Note: the PDK is modified. The flow below ran on ASAP7 with modified .lib files, in which the cells' delays, pin capacitances and power were randomly rescaled. The results are therefore not those of the original ASAP7. The other PDK files (.lef, .gds, wire RC) are unchanged.

**src/rtl/vga_timing_counter.sv**
```systemverilog
// One axis of VGA timing: position counter plus ACTIVE/FRONT/SYNC/BACK phase tracking.
// Instances cascade through terminal (horizontal terminal drives vertical enable).
module vga_timing_counter #(
    parameter int unsigned ACTIVE      = 640,
    parameter int unsigned FRONT_PORCH = 16,
    parameter int unsigned SYNC_PULSE  = 96,
    parameter int unsigned BACK_PORCH  = 48,
    parameter bit          SYNC_POL    = 1'b0,
    localparam int unsigned TOTAL      = ACTIVE + FRONT_PORCH + SYNC_PULSE + BACK_PORCH,
    localparam int unsigned W          = (TOTAL > 1) ? $clog2(TOTAL) : 1
) (
    input  logic         clk,
    input  logic         rst_n,
    input  logic         enable,
    input  logic         clear,
    output logic [W-1:0] count,
    output logic [1:0]   phase,
    output logic         sync,
    output logic         display_active,
    output logic         terminal
);

    localparam int unsigned SYNC_START = ACTIVE + FRONT_PORCH;
    localparam int unsigned BACK_START = SYNC_START + SYNC_PULSE;

    localparam logic [W-1:0] LAST_ACTIVE = W'(ACTIVE - 1);
    localparam logic [W-1:0] LAST_FRONT  = W'(SYNC_START - 1);
    localparam logic [W-1:0] LAST_SYNC   = W'(BACK_START - 1);
    localparam logic [W-1:0] LAST_POS    = W'(TOTAL - 1);

    typedef enum logic [1:0] {
        PH_ACTIVE = 2'd0,
        PH_FRONT  = 2'd1,
        PH_SYNC   = 2'd2,
        PH_BACK   = 2'd3
    } phase_e;

    logic [W-1:0] count_q, count_d;
    phase_e       phase_q, phase_d;
    logic         sync_q;
    logic         disp_q;
    logic         at_last;

    assign at_last = (count_q == LAST_POS);

    // Next position and next phase; each phase exits on its own last position so
    // the phase changes on the same edge the count crosses the boundary.
    always_comb begin
        count_d = count_q;
        phase_d = phase_q;
        if (clear) begin
            count_d = '0;
            phase_d = PH_ACTIVE;
        end else if (enable) begin
            count_d = at_last ? '0 : count_q + W'(1);
            unique case (phase_q)
                PH_ACTIVE: if (count_q == LAST_ACTIVE) phase_d = PH_FRONT;
                PH_FRONT:  if (count_q == LAST_FRONT)  phase_d = PH_SYNC;
                PH_SYNC:   if (count_q == LAST_SYNC)   phase_d = PH_BACK;
                PH_BACK:   if (at_last)                phase_d = PH_ACTIVE;
                default:                               phase_d = PH_ACTIVE;
            endcase
        end
    end

    // Registered state; sync and display_active are decoded from the next phase
    // so they stay aligned with phase every cycle.
    always_ff @(posedge clk or negedge rst_n) begin
        if (!rst_n) begin
            count_q <= '0;
            phase_q <= PH_ACTIVE;
            sync_q  <= ~SYNC_POL;
            disp_q  <= 1'b1;
        end else begin
            count_q <= count_d;
            phase_q <= phase_d;
            sync_q  <= (phase_d == PH_SYNC) ? SYNC_POL : ~SYNC_POL;
            disp_q  <= (phase_d == PH_ACTIVE);
        end
    end

    assign count          = count_q;
    assign phase          = phase_q;
    assign sync           = sync_q;
    assign display_active = disp_q;
    assign terminal       = enable & ~clear & at_last;

endmodule

```
**config.mk**
```make
export PLATFORM = asap7
export DESIGN_NAME = vga_timing_counter
export DESIGN_NICKNAME = d
export VERILOG_FILES = /design/src/rtl/vga_timing_counter.sv
export SDC_FILE = /design/constraint.sdc
export NUM_CORES = 1
export LEC_CHECK = 0
export BC_NLDM_LIB_FILES = /design/modified/asap7sc7p5t_AO_RVT_FF_nldm_211120.lib /design/modified/asap7sc7p5t_INVBUF_RVT_FF_nldm_220122.lib /design/modified/asap7sc7p5t_OA_RVT_FF_nldm_211120.lib /design/modified/asap7sc7p5t_SIMPLE_RVT_FF_nldm_211120.lib /design/modified/asap7sc7p5t_SEQ_RVT_FF_nldm_220123.lib
export BUFFER_PORTS_ARGS = -buffer_cell BUFx2_ASAP7_75t_R
export CORE_UTILIZATION = 58
export CORNER = BC
export CTS_CLUSTER_DIAMETER = 8
export DETAILED_ROUTE_END_ITERATION = 16
export HOLD_SLACK_MARGIN = 10.0
export PLACE_DENSITY = 0.84
export SYNTH_ARGS = -nofsm -noshare
export SYNTH_HDL_FRONTEND = slang
export SYNTH_SLANG_ARGS = --single-unit
export TNS_END_PERCENT = 50
```
**constraint.sdc**
```tcl
# times in ps, capacitances in fF
create_clock -name clk -period 990 [get_ports clk]
set_input_delay 198 -clock clk [delete_from_list [all_inputs] [get_ports clk]]
set_output_delay 198 -clock clk [all_outputs]
set_load 5 [all_outputs]
```
**asap7_excerpts/config.mk**
```make
# From asap7/config.mk (excerpt)
# A value set with ?= is a default, which the design's own settings replace.
export DONT_USE_CELLS          = *x1p*_ASAP7* *xp*_ASAP7*
export DONT_USE_CELLS          += SDF* ICG*
export PLACE_DENSITY ?= 0.60
export MIN_ROUTING_LAYER       ?= M2
export MIN_CLK_ROUTING_LAYER   ?= M4
export MAX_ROUTING_LAYER       ?= M7
```
**asap7_excerpts/tech.lef**
```lef
# From asap7/lef/asap7_tech_1x_201209.lef (excerpt)
LAYER M1
  TYPE ROUTING ;
  DIRECTION VERTICAL ;
  PITCH 0.036 ;
  WIDTH 0.018 ;
END M1
LAYER M2
  TYPE ROUTING ;
  DIRECTION HORIZONTAL ;
  WIDTH 0.018 ;
  PITCH 0.045 0.036 ;
END M2
LAYER M3
  TYPE ROUTING ;
  DIRECTION VERTICAL ;
  PITCH 0.036 ;
  WIDTH 0.018 ;
END M3
LAYER M4
  TYPE ROUTING ;
  DIRECTION HORIZONTAL ;
  PITCH 0.048 ;
  WIDTH 0.024 ;
END M4
LAYER M5
  TYPE ROUTING ;
  DIRECTION VERTICAL ;
  PITCH 0.048 ;
  WIDTH 0.024 ;
END M5
LAYER M6
  TYPE ROUTING ;
  DIRECTION HORIZONTAL ;
  PITCH 0.064 ;
  WIDTH 0.032 ;
END M6
LAYER M7
  TYPE ROUTING ;
  DIRECTION VERTICAL ;
  PITCH 0.064 ;
  WIDTH 0.032 ;
  TYPE ROUTING ;
  DIRECTION VERTICAL ;
END M7
# From asap7/lef/asap7sc7p5t_28_R_1x_220121a.lef (excerpt)
SITE asap7sc7p5t
  CLASS CORE ;
  SIZE 0.054 BY 0.270 ;
END asap7sc7p5t
```
**asap7_excerpts/setRC.tcl**
```tcl
# From asap7/setRC.tcl (excerpt)
# Resistance in kohm and capacitance in fF, per um of wire. Final timing uses extracted values instead.
set_layer_rc -layer M2 -resistance 4.62311E-02 -capacitance 1.84542E-01
set_layer_rc -layer M3 -resistance 3.63251E-02 -capacitance 1.53955E-01
set_layer_rc -layer M4 -resistance 2.03083E-02 -capacitance 1.89434E-01
set_layer_rc -layer M5 -resistance 1.93005E-02 -capacitance 1.71593E-01
set_layer_rc -layer M6 -resistance 1.18619E-02 -capacitance 1.76146E-01
set_layer_rc -layer M7 -resistance 1.25311E-02 -capacitance 1.47030E-01
set_wire_rc -signal -resistance 3.23151E-02 -capacitance 1.73323E-01
set_wire_rc -clock -resistance 5.13971E-02 -capacitance 1.44549E-01
```
**asap7_excerpts/modified/cells.lib**
```liberty
/* Modified .lib (not the original ASAP7 values) */
/* Excerpt of the modified library that the flow read. It holds, for a selection of cell families,
   the type with the most total area after synthesis (run 1). It also covers part of the worst setup
   path after layout (run 1). Some of that path's arcs have their delay table, with only the index
   points near the path's slews and loads. The other tables are samples, cut to their first index
   points. Units and nominal conditions, the same in each file, are given once. Everything else is
   left out. */
/* /design/modified/asap7sc7p5t_AO_RVT_FF_nldm_211120.lib (modified) */
library (asap7sc7p5t_AO_RVT_FF_nldm_211120) {
  delay_model : table_lookup;
  capacitive_load_unit (1,ff);
  leakage_power_unit : "1pW";
  time_unit : "1ps";
  voltage_unit : "1V";
  input_threshold_pct_fall : 50;
  input_threshold_pct_rise : 50;
  nom_voltage : 0.77;
  output_threshold_pct_fall : 50;
  output_threshold_pct_rise : 50;
  slew_lower_threshold_pct_fall : 10;
  slew_lower_threshold_pct_rise : 10;
  slew_upper_threshold_pct_fall : 90;
  slew_upper_threshold_pct_rise : 90;
  lu_table_template (delay_template_7x7_x1) {
    variable_1 : input_net_transition;
    variable_2 : total_output_net_capacitance;
  }
  cell (AO21x1_ASAP7_75t_R) {
    area : 0.08748;
    leakage_power () {
      value : 100.058;
    }
    pin (Y) {
      direction : output;
      function : "(A1 * A2) + (B)";
      timing () {
        related_pin : "A1";
        timing_sense : positive_unate;
        timing_type : combinational;
        cell_rise (delay_template_7x7_x1) {
          index_1 ("5, 10");
          index_2 ("0.72, 1.44, 2.88");
          values ( \
            "17.4738, 20.6974, 26.4712", \
            "18.718, 21.9468, 27.713" \
          );
        }
      }
    }
    pin (A1) {
      direction : input;
      capacitance : 0.706809;
    }
    pin (A2) {
      direction : input;
      capacitance : 0.722957;
    }
    pin (B) {
      direction : input;
      capacitance : 0.723288;
    }
  }
}
/* /design/modified/asap7sc7p5t_INVBUF_RVT_FF_nldm_220122.lib (modified) */
library (asap7sc7p5t_INVBUF_RVT_FF_nldm_211120) {
  lu_table_template (delay_template_7x7_x1) {
    variable_1 : input_net_transition;
    variable_2 : total_output_net_capacitance;
  }
  power_lut_template (power_template_7x7_x1) {
    variable_1 : input_transition_time;
    variable_2 : total_output_net_capacitance;
  }
  cell (BUFx2_ASAP7_75t_R) {
    area : 0.0729;
    pin (Y) {
      direction : output;
      function : "A";
      timing () {
        related_pin : "A";
        timing_sense : positive_unate;
        timing_type : combinational;
        cell_rise (delay_template_7x7_x1) {
          index_1 ("10, 20, 40");
          index_2 ("2.88, 5.76");
          values ( \
            "20.0183, 24.9426", \
            "23.2802, 28.1921", \
            "27.8208, 32.7488" \
          );
        }
      }
    }
    pin (A) {
      direction : input;
      capacitance : 0.750155;
    }
  }
  cell (BUFx5_ASAP7_75t_R) {
    area : 0.11664;
    leakage_power () {
      value : 430.536;
    }
    pin (Y) {
      direction : output;
      function : "A";
    }
    pin (A) {
      direction : input;
      capacitance : 0.90168;
    }
  }
  cell (INVx1_ASAP7_75t_R) {
    area : 0.04374;
    leakage_power () {
      value : 51.2074;
    }
    pin (Y) {
      direction : output;
      function : "!A";
      timing () {
        related_pin : "A";
        timing_sense : negative_unate;
        timing_type : combinational;
        cell_rise (delay_template_7x7_x1) {
          index_1 ("5, 10, 20");
          index_2 ("0.72, 1.44");
          values ( \
            "5.61139, 7.74504", \
            "7.20825, 9.56193", \
            "9.46811, 12.5945" \
          );
        }
      }
      internal_power () {
        related_pin : "A";
        rise_power (power_template_7x7_x1) {
          index_1 ("5, 10");
          index_2 ("0.72, 1.44, 2.88");
          values ( \
            "0.156114, 0.160783, 0.164614", \
            "0.150311, 0.153121, 0.155965" \
          );
        }
      }
    }
    pin (A) {
      direction : input;
      capacitance : 0.929854;
    }
  }
}
/* /design/modified/asap7sc7p5t_OA_RVT_FF_nldm_211120.lib (modified) */
library (asap7sc7p5t_OA_RVT_FF_nldm_211120) {
  lu_table_template (delay_template_7x7_x1) {
    variable_1 : input_net_transition;
    variable_2 : total_output_net_capacitance;
  }
  cell (OA21x2_ASAP7_75t_R) {
    area : 0.10206;
    leakage_power () {
      value : 281.775;
    }
    pin (Y) {
      direction : output;
      function : "(A1 * B) + (A2 * B)";
      timing () {
        related_pin : "A1";
        timing_sense : positive_unate;
        timing_type : combinational;
        cell_rise (delay_template_7x7_x1) {
          index_1 ("5, 10");
          index_2 ("1.44, 2.88, 5.76");
          values ( \
            "21.6187, 25.1166, 31.1082", \
            "23.6388, 27.1375, 33.1244" \
          );
        }
      }
    }
    pin (A1) {
      direction : input;
      capacitance : 0.742028;
    }
    pin (A2) {
      direction : input;
      capacitance : 0.778188;
    }
    pin (B) {
      direction : input;
      capacitance : 0.763585;
    }
  }
}
/* /design/modified/asap7sc7p5t_SIMPLE_RVT_FF_nldm_211120.lib (modified) */
library (asap7sc7p5t_SIMPLE_RVT_FF_nldm_250407) {
  lu_table_template (delay_template_7x7) {
    variable_1 : input_net_transition;
    variable_2 : total_output_net_capacitance;
  }
  power_lut_template (power_template_7x7) {
    variable_1 : input_transition_time;
    variable_2 : total_output_net_capacitance;
  }
  cell (AND2x2_ASAP7_75t_R) {
    area : 0.08748;
    cell_leakage_power : 156.276;
    leakage_power () {
      value : 156.276;
    }
    pin (Y) {
      direction : output;
      function : "(A * B)";
      internal_power () {
        related_pin : "B";
        rise_power (power_template_7x7) {
          index_1 ("5, 10, 20");
          index_2 ("1.44, 2.88, 5.76");
          values ( \
            "0.542826, 0.560953, 0.5784", \
            "0.534617, 0.550462, 0.569675", \
            "0.524288, 0.534088, 0.554668" \
          );
        }
      }
    }
    pin (A) {
      direction : input;
      capacitance : 0.72953;
    }
    pin (B) {
      direction : input;
      capacitance : 0.744344;
    }
  }
  cell (AND3x1_ASAP7_75t_R) {
    area : 0.08748;
    pin (Y) {
      direction : output;
      function : "(A * B * C)";
      timing () {
        related_pin : "C";
        timing_sense : positive_unate;
        timing_type : combinational;
        cell_rise (delay_template_7x7) {
          index_1 ("20, 40");
          index_2 ("0.72, 1.44");
          values ( \
            "17.6724, 20.0988", \
            "19.2786, 21.7728" \
          );
        }
      }
    }
    pin (A) {
      direction : input;
      capacitance : 0.842785;
    }
    pin (B) {
      direction : input;
      capacitance : 0.790057;
    }
    pin (C) {
      direction : input;
      capacitance : 0.832588;
    }
  }
  cell (NAND2x2_ASAP7_75t_R) {
    area : 0.1458;
    cell_leakage_power : 283.331;
    leakage_power () {
      value : 283.331;
    }
    pin (Y) {
      direction : output;
      function : "(!A) + (!B)";
      timing () {
        related_pin : "A";
        timing_sense : negative_unate;
        timing_type : combinational;
        cell_rise (delay_template_7x7) {
          index_1 ("5, 10, 20");
          index_2 ("1.44, 2.88, 5.76");
          values ( \
            "6.70094, 8.45629, 11.8636", \
            "8.1333, 9.8993, 13.3283", \
            "10.6359, 12.7498, 16.3272" \
          );
        }
      }
    }
    pin (A) {
      direction : input;
      capacitance : 2.79179;
    }
    pin (B) {
      direction : input;
      capacitance : 2.95494;
    }
  }
  cell (NOR2x1_ASAP7_75t_R) {
    area : 0.08748;
    cell_leakage_power : 116.517;
    leakage_power () {
      value : 116.517;
    }
    pin (Y) {
      direction : output;
      function : "(!A * !B)";
    }
    pin (A) {
      direction : input;
      capacitance : 1.66684;
    }
    pin (B) {
      direction : input;
      capacitance : 1.68941;
    }
  }
  cell (NOR2x2_ASAP7_75t_R) {
    area : 0.1458;
    pin (Y) {
      direction : output;
      function : "(!A * !B)";
      timing () {
        related_pin : "B";
        timing_sense : negative_unate;
        timing_type : combinational;
        cell_rise (delay_template_7x7) {
          index_1 ("80, 160, 320");
          index_2 ("2.88, 5.76");
          values ( \
            "23.0158, 32.1178", \
            "29.6546, 41.462", \
            "38.4662, 53.7881" \
          );
        }
      }
    }
    pin (A) {
      direction : input;
      capacitance : 3.22571;
    }
    pin (B) {
      direction : input;
      capacitance : 3.40667;
    }
  }
  cell (OR3x1_ASAP7_75t_R) {
    area : 0.08748;
    cell_leakage_power : 184.929;
    leakage_power () {
      value : 184.929;
    }
    pin (Y) {
      direction : output;
      function : "(A) + (B) + (C)";
    }
    pin (A) {
      direction : input;
      capacitance : 0.804045;
    }
    pin (B) {
      direction : input;
      capacitance : 0.75422;
    }
    pin (C) {
      direction : input;
      capacitance : 0.79491;
    }
  }
  cell (OR5x1_ASAP7_75t_R) {
    area : 0.11664;
    pin (Y) {
      direction : output;
      function : "(A) + (B) + (C) + (D) + (E)";
      timing () {
        related_pin : "D";
        timing_sense : positive_unate;
        timing_type : combinational;
        cell_fall (delay_template_7x7) {
          index_1 ("40, 80");
          index_2 ("5.76, 11.52");
          values ( \
            "88.4445, 112.921", \
            "95.6323, 120.461" \
          );
        }
      }
    }
    pin (A) {
      direction : input;
      capacitance : 0.697828;
    }
    pin (B) {
      direction : input;
      capacitance : 0.642648;
    }
    pin (C) {
      direction : input;
      capacitance : 0.640183;
    }
    pin (D) {
      direction : input;
      capacitance : 0.640682;
    }
    pin (E) {
      direction : input;
      capacitance : 0.690828;
    }
  }
  cell (TIEHIx1_ASAP7_75t_R) {
    area : 0.04374;
    cell_leakage_power : 1.05511;
    leakage_power () {
      value : 1.05511;
    }
    pin (H) {
      direction : output;
      function : "1";
    }
  }
  cell (XNOR2x2_ASAP7_75t_R) {
    area : 0.16038;
    cell_leakage_power : 248.528;
    leakage_power () {
      value : 248.528;
    }
    pin (Y) {
      direction : output;
      function : "(A * B) + (!A * !B)";
      timing () {
        related_pin : "A";
        timing_sense : non_unate;
        timing_type : combinational;
        cell_rise (delay_template_7x7) {
          index_1 ("5, 10, 20");
          index_2 ("1.44, 2.88");
          values ( \
            "28.2, 31.2837", \
            "29.7714, 32.8624", \
            "32.5215, 35.6086" \
          );
        }
      }
    }
    pin (A) {
      direction : input;
      capacitance : 1.14717;
    }
    pin (B) {
      direction : input;
      capacitance : 1.0752;
    }
  }
}
/* /design/modified/asap7sc7p5t_SEQ_RVT_FF_nldm_220123.lib (modified) */
library (asap7sc7p5t_SEQ_RVT_FF_nldm_220123) {
  lu_table_template (delay_template_7x7) {
    variable_1 : input_net_transition;
    variable_2 : total_output_net_capacitance;
  }
  power_lut_template (passive_power_template_7x1) {
    variable_1 : input_transition_time;
  }
  cell (DFFASRHQNx1_ASAP7_75t_R) {
    area : 0.37908;
    leakage_power () {
      value : 347.021;
    }
    pin (QN) {
      direction : output;
      function : "IQN";
      timing () {
        related_pin : "CLK";
        timing_sense : non_unate;
        timing_type : rising_edge;
        cell_fall (delay_template_7x7) {
          index_1 ("20, 40");
          index_2 ("2.88, 5.76");
          values ( \
            "75.1157, 89.2731", \
            "81.1979, 95.3668" \
          );
        }
      }
    }
    pin (CLK) {
      direction : input;
      capacitance : 0.764791;
      internal_power () {
        when : "(!D * !RESETN * !SETN * !QN)";
        rise_power (passive_power_template_7x1) {
          index_1 ("5, 10, 20");
          values ( \
            "0.30105, 0.296694, 0.292475" \
          );
        }
      }
    }
    pin (D) {
      direction : input;
      capacitance : 0.947612;
    }
    pin (RESETN) {
      direction : input;
      capacitance : 1.22042;
    }
    pin (SETN) {
      direction : input;
      capacitance : 1.76998;
    }
    ff (IQN,IQNN) {
      clear : "!SETN";
      clocked_on : "CLK";
      next_state : "!D";
      preset : "!RESETN";
    }
  }
}
```
# results with the modified .lib
# The excerpt's cells in the synthesized netlist (run 1)
[synth_cells_by_type] lib_cell="DFFASRHQNx1" n=14 area_um2=5.307
[synth_cells_by_type] lib_cell="INVx1" n=17 area_um2=0.744
[synth_cells_by_type] lib_cell="AND2x2" n=7 area_um2=0.612
[synth_cells_by_type] lib_cell="AND3x1" n=6 area_um2=0.525
[synth_cells_by_type] lib_cell="AO21x1" n=5 area_um2=0.437
[synth_cells_by_type] lib_cell="OR3x1" n=5 area_um2=0.437
[synth_cells_by_type] lib_cell="OA21x2" n=4 area_um2=0.408
[synth_cells_by_type] lib_cell="NOR2x1" n=4 area_um2=0.350
[synth_cells_by_type] lib_cell="OR5x1" n=3 area_um2=0.350
[synth_cells_by_type] lib_cell="XNOR2x2" n=2 area_um2=0.321
[synth_cells_by_type] lib_cell="NAND2x2" n=1 area_um2=0.146
[synth_cells_by_type] lib_cell="NOR2x2" n=1 area_um2=0.146
[synth_cells_by_type] lib_cell="BUFx5" n=1 area_um2=0.117
[synth_cells_by_type] lib_cell="TIEHIx1" n=1 area_um2=0.044
[synth_cells_by_type] lib_cell="types not in the excerpt (17)" n=21 area_um2=2.639
[synth_cells_by_type] lib_cell="all cells" n=92 area_um2=12.583

# Slew, load and delay along the final worst setup path (run 1)
# Loads are pin plus wire capacitance. Wire resistance can move a delay away from a plain table lookup.
[layout_launch] kind="register -> output" launch_clock_arrival_ps=42.0
[layout_path_arcs] lib_cell="DFFASRHQNx1" pins="CLK->QN" edge_in_out="rise->fall" input_wire_delay_ps=0.0 in_slew_ps=29.6 load_cap_fF=4.65 arc_delay_ps=86.5
[layout_path_arcs] lib_cell="OR5x1" pins="D->Y" edge_in_out="fall->fall" input_wire_delay_ps=0.1 in_slew_ps=54.9 load_cap_fF=10.26 arc_delay_ps=108.9
[layout_path_arcs] lib_cell="NOR2x2" pins="B->Y" edge_in_out="fall->rise" input_wire_delay_ps=2.5 in_slew_ps=104.1 load_cap_fF=3.88 arc_delay_ps=28.3
[layout_path_arcs] lib_cell="AND3x1" pins="C->Y" edge_in_out="rise->rise" input_wire_delay_ps=0.1 in_slew_ps=38.8 load_cap_fF=0.95 arc_delay_ps=19.9
[layout_path_arcs] lib_cell="BUFx2" pins="A->Y" edge_in_out="rise->rise" input_wire_delay_ps=0.1 in_slew_ps=10.4 load_cap_fF=5.14 arc_delay_ps=23.8
[layout_capture] t_arrival_ps=312.6 t_required_ps=792.0 setup_slack_ps=479.4

# results with the modified .lib
==> results of run 1 <==
-- cell usage after synthesis --
master       instances  area, um^2
XNOR2x2              2       0.321
BUFx5                1       0.117
AOI221x1             1       0.204
OR3x1                5       0.437
TIEHIx1              1      0.0437
OR5x1                3       0.350
OR3x2                2       0.204
OAI21x1              2       0.233
AND2x2               7       0.612
BUFx3                1      0.0875
NOR2x1               4       0.350
OA21x2               4       0.408
OA31x2               1       0.219
NAND2x2              1       0.146
AND3x1               6       0.525
AOI211x1             1       0.175
INVx1               17       0.744
INVx3                1      0.0729
AOI22x1              1       0.146
DFFASRHQNx1         14        5.31
OR2x2                2       0.175
OA211x2              1       0.117
OR4x2                1       0.117
AND5x1               1       0.117
NOR2x2               1       0.146
AO221x2              1       0.160
NAND2x1              1      0.0875
AO21x1               5       0.437
OR4x1                2       0.204
INVx4                1      0.0875
AO31x2               1       0.233
-- state kept, by name (all words and copies together) (netlist names) --
name            flops
sync                1
display_active      1
phase               2
count              10
-- critical path, delay by kind of cell, from the launching register on --
kind | cells | cell delay (ps)
buffers and inverters | 1 | 24
DFF | 1 | 86
and+or+nand+nor | 3 | 157
-- per-stage QoR --
| step | setup WS (ps) | power [W] | cells |
|---|---|---|---|
| finish | 479 | 0.0000381 | 157 |
| detailed placement | 495 | 0.0000201 | 153 |
| global route | 474 | 0.0000389 | 157 |
| CTS | 483 | 0.0000379 | 157 |
| global placement | 496 | 0.0000200 | 153 |
| floorplan | 540 | 0.0000181 | 105 |
-- final cells by class --
type	count	area [um^2]
sequential	14	5.31
fill	119	4.30
tie	14	0.612
inverter	19	0.904
multi-input combinational	56	6.12
timing repair buffer	18	1.31
tap	32	0.933
clock buffer	4	0.335
-- power by group through the flow --
stage               Sequential (W)  Combinational [W]   Clock, W
floorplan                0.0000133         0.00000483          0
global placement         0.0000134         0.00000666          0
detailed placement       0.0000134         0.00000670          0
CTS                      0.0000130         0.00000672  0.0000182
global route             0.0000130         0.00000698  0.0000189
finish                   0.0000130         0.00000671  0.0000184
-- cells by family after synthesis --
| group | after synthesis | synth area share |
|---|---|---|
| and+or+nand+nor | 36 | 0.276 |
| buffers and inverters | 21 | 0.0881 |
| AOI/OAI and AO/OA | 18 | 0.185 |
| DFF | 14 | 0.422 |
| xor gates and xnor gates | 2 | 0.0255 |
| other | 1 | 0.00348 |
-- cells in the final DEF, fill, tap and decap left out --
cell type / netlist / layout
NAND2x1: 1 / 1
OR2x2: 2 / 2
NOR2x1: 4 / 4
AND2x2: 7 / 7
OR4x1: 2 / 2
AOI22x1: 1 / 1
OR5x1: 3 / 3
NAND2x2: 1 / 1
OAI21x1: 2 / 2
AND3x1: 6 / 6
AND5x1: 1 / 1
DFFASRHQNx1: 14 / 14
OA21x2: 4 / 4
XNOR2x2: 2 / 2
OA211x2: 1 / 1
AOI211x1: 1 / 1
AO31x2: 1 / 1
OA31x2: 1 / 1
OR3x1: 5 / 5
INVx4: 1 / 1
AOI221x1: 1 / 1
TIEHIx1: 1 / 14
OR4x2: 1 / 1
AO21x1: 5 / 5
BUFx2: 0 / 21
INVx3: 1 / 1
AO221x2: 1 / 1
NOR2x2: 1 / 1
OR3x2: 2 / 2
BUFx4f: 0 / 1
INVx1: 17 / 17
-- metal layers --
layer / wire [um] / up-vias / GRT usage
M1: - / 363 / -
M5: 13 / 0 / 0.0417
M3: 122 / 63 / 0.151
M7: 0 / - / 0
M6: 0 / 0 / 0
M4: 22 / 13 / 0.0184
M2: 75 / 524 / 0.130
-- how the worst min path moves through the flow --
stage	start	to	slack (ps)	depth (start not counted)
4_1_cts	count[9]$_DFFE_PN0P_	count[9]$_DFFE_PN0P_	96	2
5_1_grt	count[9]$_DFFE_PN0P_	count[9]$_DFFE_PN0P_	98	2
3_3_place_gp	count[9]$_DFFE_PN0P_	count[9]$_DFFE_PN0P_	96	2
3_5_place_dp	count[9]$_DFFE_PN0P_	count[9]$_DFFE_PN0P_	97	2
6_report	count[9]$_DFFE_PN0P_	count[9]$_DFFE_PN0P_	97	2
2_1_floorplan	count[8]$_DFFE_PN0P_	count[8]$_DFFE_PN0P_	89	1
==> run_results.csv, run 1 <==
group,metric,value,unit
clock_tree,htreeDepth,1,
worst_hold_path,worstHoldPathType,"reg2reg",
run_status,outcome,"complete, no violations",
power,power_leakage,14.9,nW
critical_path,reg2regPathDepth,5,
grt,grt_max_degree,15,
clock_tree,clock_sinks,14,
placed_design,place_congestion,0.493,
sta,slew-limit-headroom,0.653,
critical_path,cp-endpoint,"terminal",
critical_path,path_class,"reg2out",
detailed_routing,vias,963,
sta,timing.setup.tns,0,ps
critical_path,end_kind,"output pin",
critical_path,crit_chain,"OR5x1, NOR2x2, AND3x1, BUFx2",
clock_tree,path_clk_slew,31,ps
run,cap_violations,0,
critical_path,worstReg2RegStart,"count[0]$_DFFE_PN0P_",
cells_and_area,fin_nets,130,
placed_design,dp_hpwl,181,um
sta,worst_hold_slack,96.7,ps
power,p_seq_frac,0.341,
critical_path,crit_path_top_delay_cell,"OR5x1",
cells_and_area,final_area,15.5,um^2
sta,fin_crit_sh,0.516,
grt,grt_usage,0.0697,
logic_synthesis,syn_area_per_cell,0.137,um^2
detailed_routing,wl_per_cell,1.48,um
grt,gr-total-overflow,0,
placed_design,portBuffers,18,
grt,grt_pass1_wl,379,um
critical_path,reg2reg_to,"display_active$_DFF_PN1_",
sta,skew,3.35,ps
power,ir_drop,1160,uV
sta,finalCriticalPeriod,511,ps
logic_synthesis,yosys_warnings,1,
detailed_routing,ant_nets,0,
critical_path,cp_max_fo,6,
detailed_routing,routed_via_density,6.13,
sta,hold_viol_final,0,
power,p_int,0.0000232,W
cells_and_area,antenna_cells,0,
critical_path,critPathArrivalTime,313,ps
floorplan,die_h,6.66,um
clock_tree,cts_setup_buffers,0,
sta,max_clock_freq,1960,MHz
floorplan,rows,16,
cells_and_area,drive_above_1_share,0.384,
power,power_switching,0.0000149,W
detailed_routing,drt_iter0_markers,5,
detailed_routing,drc,0,
logic_synthesis,yosys_register_bits,14,
logic_synthesis,syn_area,12.6,um^2
critical_path,cp-start-kind,"flip-flop",
power,combinationalPowerShare,0.176,
detailed_routing,drt-pass1-iter-count,4,
clock_tree,cts_buffer_depth,2,
cells_and_area,utilization,0.783,
critical_path,r2r_slack,625,ps
sta,report.final.slew_viol_count,0,
clock_tree,cts_resized,0,
floorplan,core_area,19.8,um^2
floorplan,die-area,44.3,um^2
floorplan,ios,19,
sta,setup_violations,0,
clock_tree,cts_made_buffers,3,
clock_tree,clkLatencyLatePin,43,ps
grt,grt_pass1_vias,929,
clock_tree,cts-root-buf,"BUFx2",
logic_synthesis,syn_inst,92,
placed_design,place_area,15.2,um^2
clock_tree,ctsHoldBuffers,0,
power,clkPwrFrac,0.483,
logic_synthesis,synth.distinct_cells,31,
sta,worstMarginPinSlew,111,ps
floorplan,start_util,0.635,
critical_path,max_stage_delay,109,ps
sta,grt_setup_unrepaired,"no",
floorplan,die_w,6.66,um
clock_tree,cts_tree,"done",
cells_and_area,syn_to_final_growth,23.4,%
detailed_routing,wl,233,um
logic_synthesis,seq_area_frac_synth,0.422,
critical_path,critPathLaunch,"count[0]$_DFFE_PN0P_",
power,powerDensity,2450,nW/um^2
critical_path,required,792,ps
power,swShare,0.391,
Note: power is estimated with default switching activity, not from simulation.
==> inputs of run 2 (changes only) <==
ABC_AREA = 1   (was default)
CORE_UTILIZATION = 50   (was 58)
PLACE_DENSITY = 0.76   (was 0.84)
clock period = 425 ps   (was 990 ps; I/O delays follow)
# results with the modified .lib
==> run 2 against run 1 <==
Power rose by 120%. Die area rose by 22%. Routed wire length is 5.6% higher. Critical path depth unchanged. Setup slack got worse by 380 ps. Cell area grew 13%. Cell count rose by 16%. Register-to-register slack got worse by 460 ps. Flip-flop and latch count unchanged. Global-route usage fell by 0.62 points.
==> run_results.csv, run 2 <==
group,metric,value,unit
sta,worstMarginPinSlew,103,ps
detailed_routing,wl_per_cell,1.35,um
logic_synthesis,synth.most_common_cell,"NAND2x1",
logic_synthesis,yosys_register_bits,14,
logic_synthesis,syn_inst,110,
detailed_routing,vias,1009,
critical_path,cp_max_fo,5,
critical_path,end_kind,"output pin",
critical_path,required,340,ps
grt,grt_max_degree,15,
detailed_routing,wl_m3,124,um
logic_synthesis,ys.flop_type,"DFFASRHQNx1",
logic_synthesis,syn_area_per_cell,0.130,um^2
logic_synthesis,synthXorXnorAreaFrac,0,
cells_and_area,largest_register_ffs,10,
clock_tree,cts_resized,0,
detailed_routing,drt_iter0_markers,6,
logic_synthesis,synth_comb_area_leader,"simple AND/OR/NAND/NOR gates",
run,cap_violations,0,
logic_synthesis,yosys_warnings,1,
logic_synthesis,synthAdderAreaFrac,0,
clock_tree,clkLatencyLatePin,43,ps
cells_and_area,fill_cells,157,
power,p_total,0.0000844,W
power,ir_drop,2020,uV
cells_and_area,drive_above_1_share,0.347,
detailed_routing,routed_via_density,5.54,
clock_tree,cts_buffer_depth,2,
critical_path,cp-start-kind,"flip-flop",
placed_design,place_congestion,0.490,
sta,setup_violations,0,
cells_and_area,layout_commonest_cell,"BUFx2",
sta,slew-limit-headroom,0.679,
sta,grt_setup_unrepaired,"no",
clock_tree,cts_tree,"done",
clock_tree,clock_sinks,14,
clock_tree,cts-root-buf,"BUFx2",
grt,grt_usage,0.0634,
logic_synthesis,seq_area_frac_synth,0.371,
logic_synthesis,synth_top_area_frac,0.371,
grt,grt_pass1_vias,1026,
detailed_routing,wl,246,um
worst_hold_path,worstHoldPathType,"in2async",
cells_and_area,antenna_cells,0,
clock_tree,cts_made_buffers,3,
logic_synthesis,synth_compound_area_frac,0.0948,
detailed_routing,drc,0,
sta,hold_viol_final,0,
critical_path,critPathArrivalTime,243,ps
sta,timing.setup.tns,0,ps
logic_synthesis,synth-simple-area-share,0.449,
critical_path,r2r_slack,168,ps
placed_design,portBuffers,18,
floorplan,ios,19,
cells_and_area,multi_input_area,7.77,um^2
logic_synthesis,synth.distinct_cells,26,
logic_synthesis,ys_top_cells_by_area,"DFFASRHQNx1, NAND2x1, NAND3x1",
floorplan,die_w,7.35,um
logic_synthesis,syn_area,14.3,um^2
detailed_routing,drt-pass1-iter-count,2,
logic_synthesis,synth_common_cells,"NAND2x1, DFFASRHQNx1, INVx1, AND3x1, AND2x2",
cells_and_area,fin_nets,149,
sta,fin_crit_sh,0.771,
power,power_leakage,17.6,nW
floorplan,core_area,27.1,um^2
run_status,outcome,"complete, no violations",
detailed_routing,drt-m2-wl,91,um
floorplan,start_util,0.527,
critical_path,path_class,"reg2out",
cells_and_area,syn_to_final_growth,22.7,%
sta,worst_hold_slack,37.3,ps
floorplan,rows,19,
detailed_routing,ant_nets,0,
floorplan,die_h,7.35,um
sta,report.final.slew_viol_count,0,
sta,skew,3.78,ps
sta,finalCriticalPeriod,328,ps
critical_path,reg2reg_to,"display_active$_DFF_PN1_",
logic_synthesis,yosys.area.top_type,"DFFASRHQNx1",
cells_and_area,seqCellArea,5.31,um^2
cells_and_area,final_cell_mix,"BUFx2, NAND2x1, DFFASRHQNx1, TIEHIx1, INVx1",
logic_synthesis,async_reset_ff_frac,1.00,
power,powerDensity,4810,nW/um^2
clock_tree,path_clk_slew,30,ps
clock_tree,ctsHoldBuffers,0,
grt,gr-total-overflow,0,
clock_tree,cts_setup_buffers,0,
detailed_routing,wl_m4,16,um
critical_path,reg2regPathDepth,8,
floorplan,die-area,54.0,um^2
critical_path,worstReg2RegStart,"count[7]$_DFFE_PN0P_",
clock_tree,htreeDepth,1,
placed_design,dp_hpwl,204,um
grt,grt_pass1_wl,429,um
sta,max_clock_freq,3050,MHz
[run 2: changes by cell type after synthesis, sizes merged, moves of 4 or more]
cell,before,now
AND3,6,14
AND4,0,4
NAND2,2,19
NAND3,0,7
OR3,7,1
[run 2: how the worst max path moves through the flow]
stage | start | to | cells after the start
2_1_floorplan | count[4]$_DFFE_PN0P_ | terminal | 3
3_3_place_gp | clear | terminal | 5
3_5_place_dp | clear | terminal | 5
4_1_cts | count[0]$_DFFE_PN0P_ | terminal | 4
5_1_grt | count[0]$_DFFE_PN0P_ | terminal | 4
6_report | count[0]$_DFFE_PN0P_ | terminal | 4
[run 2: cells by family after synthesis]
family,Yosys count
buffers and inverters,21
DFF,14
other,1
and+or+nand+nor,61
AOI/OAI and AO/OA,13
[run 2: final cells by class]
class	instances	share of cell area
multi-input combinational	74	0.443
sequential	14	0.302
timing repair buffer	18	0.0748
inverter	20	0.0631
tap	38	0.0631
tie	14	0.0349
clock buffer	4	0.0191
[run 2: power by group]
| group | internal (W) | switching (W) |
|---|---|---|
| Clock | 0.0000199 | 0.0000224 |
| Combinational | 0.00000386 | 0.00000958 |
| Sequential | 0.0000274 | 0.00000124 |
| Total | 0.0000512 | 0.0000332 |
[run 2: worst max-delay path: stages, from the launching register on]
cell and delay, ps:
DFFASRHQNx1 92, NOR2x2 23, AND4x2 38, AND3x1 21, BUFx2 24
[run 2: through the flow]
step                      cell area, um^2  setup WS [ps]   util  std cells
after floorplan                      14.9            161      -        123
after global placement               17.2            137  0.634        178
after detailed placement             17.2            136  0.634        178
after CTS                            17.6           96.5  0.647        182
after global routing                 17.6           90.3  0.647        182
final                                17.6           97.2  0.647        182
[run 2: per-layer routing]
| metal | up-vias | GRT usage | share of wire |
|---|---|---|---|
| M7 | - | 0 | 0 |
| M6 | 0 | 0 | 0 |
| M5 | 0 | 0.0280 | 0.053 |
| M4 | 18 | 0.0201 | 0.065 |
| M3 | 41 | 0.127 | 0.50 |
| M2 | 545 | 0.136 | 0.37 |
| M1 | 405 | - | - |
==> inputs of run 3 (changes only) <==
clock period = 291 ps   (was 425 ps; I/O delays follow)
# results with the modified .lib
==> run 3 against run 2 <==
Flip-flop and latch count is the same. Clock power grew 17%. Cell area increased by 2.8%. Critical path depth stayed put. Sequential power up 44%. Power increased by 33%.
==> run_results.csv, run 3 (same netlist as run 2, synthesis figures left out) <==
group,metric,value,unit
detailed_routing,routed_via_density,5.82,
worst_hold_path,worstHoldPathType,"in2async",
critical_path,cp_max_fo,5,
grt,gr-total-overflow,0,
placed_design,portBuffers,18,
sta,fin_crit_sh,0.984,
sta,finalCriticalPeriod,286,ps
power,p_int,0.0000653,W
cells_and_area,final_cell_mix,"BUFx2, NAND2x1, DFFASRHQNx1, TIEHIx1, INVx1",
floorplan,die-area,54.0,um^2
power,ir_drop,2900,uV
sta,worstMarginPinSlew,101,ps
critical_path,crit_path_top_delay_cell,"DFFASRHQNx1",
power,clkPwrFrac,0.438,
critical_path,end_kind,"output pin",
critical_path,reg2regPathDepth,8,
run,cap_violations,0,
critical_path,cp.depth,4,
placed_design,place_congestion,0.498,
cells_and_area,seqCellArea,5.31,um^2
critical_path,required,233,ps
floorplan,start_util,0.527,
detailed_routing,wl_per_cell,1.46,um
sta,setup_violations,0,
critical_path,cp-start-kind,"flip-flop",
clock_tree,cts_tree,"done",
sta,max_clock_freq,3490,MHz
clock_tree,cts_made_buffers,3,
cells_and_area,layout_commonest_cell,"BUFx2",
clock_tree,cts_resized,0,
clock_tree,clock_sinks,14,
sta,setup_ws,4.57,ps
floorplan,ios,19,
detailed_routing,vias,1095,
detailed_routing,ant_nets,0,
critical_path,r2r_slack,38,ps
detailed_routing,wl_m3,145,um
placed_design,place_ws,42.6,ps
floorplan,rows,19,
detailed_routing,drt-pass1-iter-count,2,
detailed_routing,wl_m4,23,um
cells_and_area,fin_nets,156,
clock_tree,cts-root-buf,"BUFx2",
sta,report.final.slew_viol_count,0,
critical_path,worstReg2RegStart,"count[7]$_DFFE_PN0P_",
detailed_routing,drc,0,
grt,grt_pass1_vias,1069,
critical_path,path_class,"reg2out",
clock_tree,cts_buffer_depth,2,
clock_tree,path_clk_slew,29,ps
placed_design,dp_hpwl,213,um
detailed_routing,drt-m2-wl,91,um
cells_and_area,fill_cells,157,
power,combinationalPowerShare,0.194,
cells_and_area,multi_input_area,7.77,um^2
run_status,outcome,"complete, no violations",
power,power_leakage,19.5,nW
floorplan,core_area,27.1,um^2
clock_tree,clkLatencyLatePin,42,ps
cells_and_area,instances_no_fill,188,
floorplan,die_w,7.35,um
detailed_routing,wl,274,um
cells_and_area,drive_above_1_share,0.373,
clock_tree,htreeDepth,1,
cells_and_area,antenna_cells,0,
detailed_routing,drt_iter0_markers,13,
sta,skew,2.93,ps
grt,grt_usage,0.0698,
critical_path,crit_chain,"INVx4, AND4x2, AND3x1, BUFx2",
critical_path,max_stage_delay,97,ps
grt,grt_max_degree,15,
critical_path,reg2reg_to,"display_active$_DFF_PN1_",
cells_and_area,largest_register_ffs,10,
power,p_seq_frac,0.368,
power,power_switching,0.0000473,W
critical_path,crit_family,"flip-flops",
placed_design,dp_cells,178,
sta,slew-limit-headroom,0.683,
critical_path,critPathBufInv,2,
power,swShare,0.420,
power,powerDensity,6240,nW/um^2
sta,hold_viol_final,0,
cells_and_area,syn_to_final_growth,26.2,%
critical_path,critPathArrivalTime,228,ps
grt,grt_pass1_wl,471,um
floorplan,die_h,7.35,um
run 3: changes by cell type in the layout (fill, tap and decap cells not counted):
cell | before | now
BUFx3 | 0 | 7
BUFx4f | 1 | 0
run 3: area by class of cell:
cell class / count / share of cell area
Tie cell: 14 / 0.0339
Clock buffer: 3 / 0.0121
Inverter: 20 / 0.0614
Multi-Input combinational cell: 74 / 0.431
Timing Repair Buffer: 25 / 0.107
Sequential cell: 14 / 0.294
Tap cell: 38 / 0.0614
run 3: power groups by stage:
stage / sequential (W) / clock [W] / combinational, W
after global placement: 0.0000432 / 0 / 0.0000196
after detailed placement: 0.0000432 / 0 / 0.0000197
after CTS: 0.0000415 / 0.0000493 / 0.0000217
final: 0.0000414 / 0.0000493 / 0.0000218
after floorplan: 0.0000431 / 0 / 0.0000145
after global routing: 0.0000415 / 0.0000511 / 0.0000227
run 3: worst max-delay path by stage:
| stage | slack [ps] | start | endpoint |
|---|---|---|---|
| final | 5 | count[9]$_DFFE_PN0P_ | terminal |
| after global routing | -0.01 | count[9]$_DFFE_PN0P_ | terminal |
| after CTS | 4 | count[6]$_DFFE_PN0P_ | terminal |
| after detailed placement | 43 | count[1]$_DFFE_PN0P_ | display_active$_DFF_PN1_ |
| after global placement | 43 | count[0]$_DFFE_PN0P_ | terminal |
| after floorplan | 42 | count[7]$_DFFE_PN0P_ | display_active$_DFF_PN1_ |
run 3: metal layers:
metal,global-route usage,vias to the layer above,part of all wire
M7,0,-,0
M6,0,0,0
M5,0.0272,0,0.051
M4,0.0217,17,0.084
M3,0.151,64,0.53
M2,0.138,596,0.33
M1,-,418,-
run 3: what timing repair did:
action / in CTS / in global routing
cloned: 0 / 0
hold buffers: 0 / 0
setup buffers: 4 / 3
endpoints found under the setup margin: 1 / 1
pin swaps: 1 / 0
run 3: metrics by stage:
| stage | setup TNS (ps) | power, W | hold WS (ps) | util | cell area (um^2) |
|---|---|---|---|---|---|
| final | 0 | 0.000113 | 11.8 | 0.665 | 18.1 |
| after global routing | -0.0109 | 0.000115 | 11.2 | 0.665 | 18.1 |
| after CTS | 0 | 0.000112 | 12.9 | 0.655 | 17.8 |
| after detailed placement | 0 | 0.0000630 | 63.8 | 0.634 | 17.2 |
| after global placement | 0 | 0.0000628 | 63.3 | 0.634 | 17.2 |
| after floorplan | 0 | 0.0000576 | 20.3 | - | 14.9 |
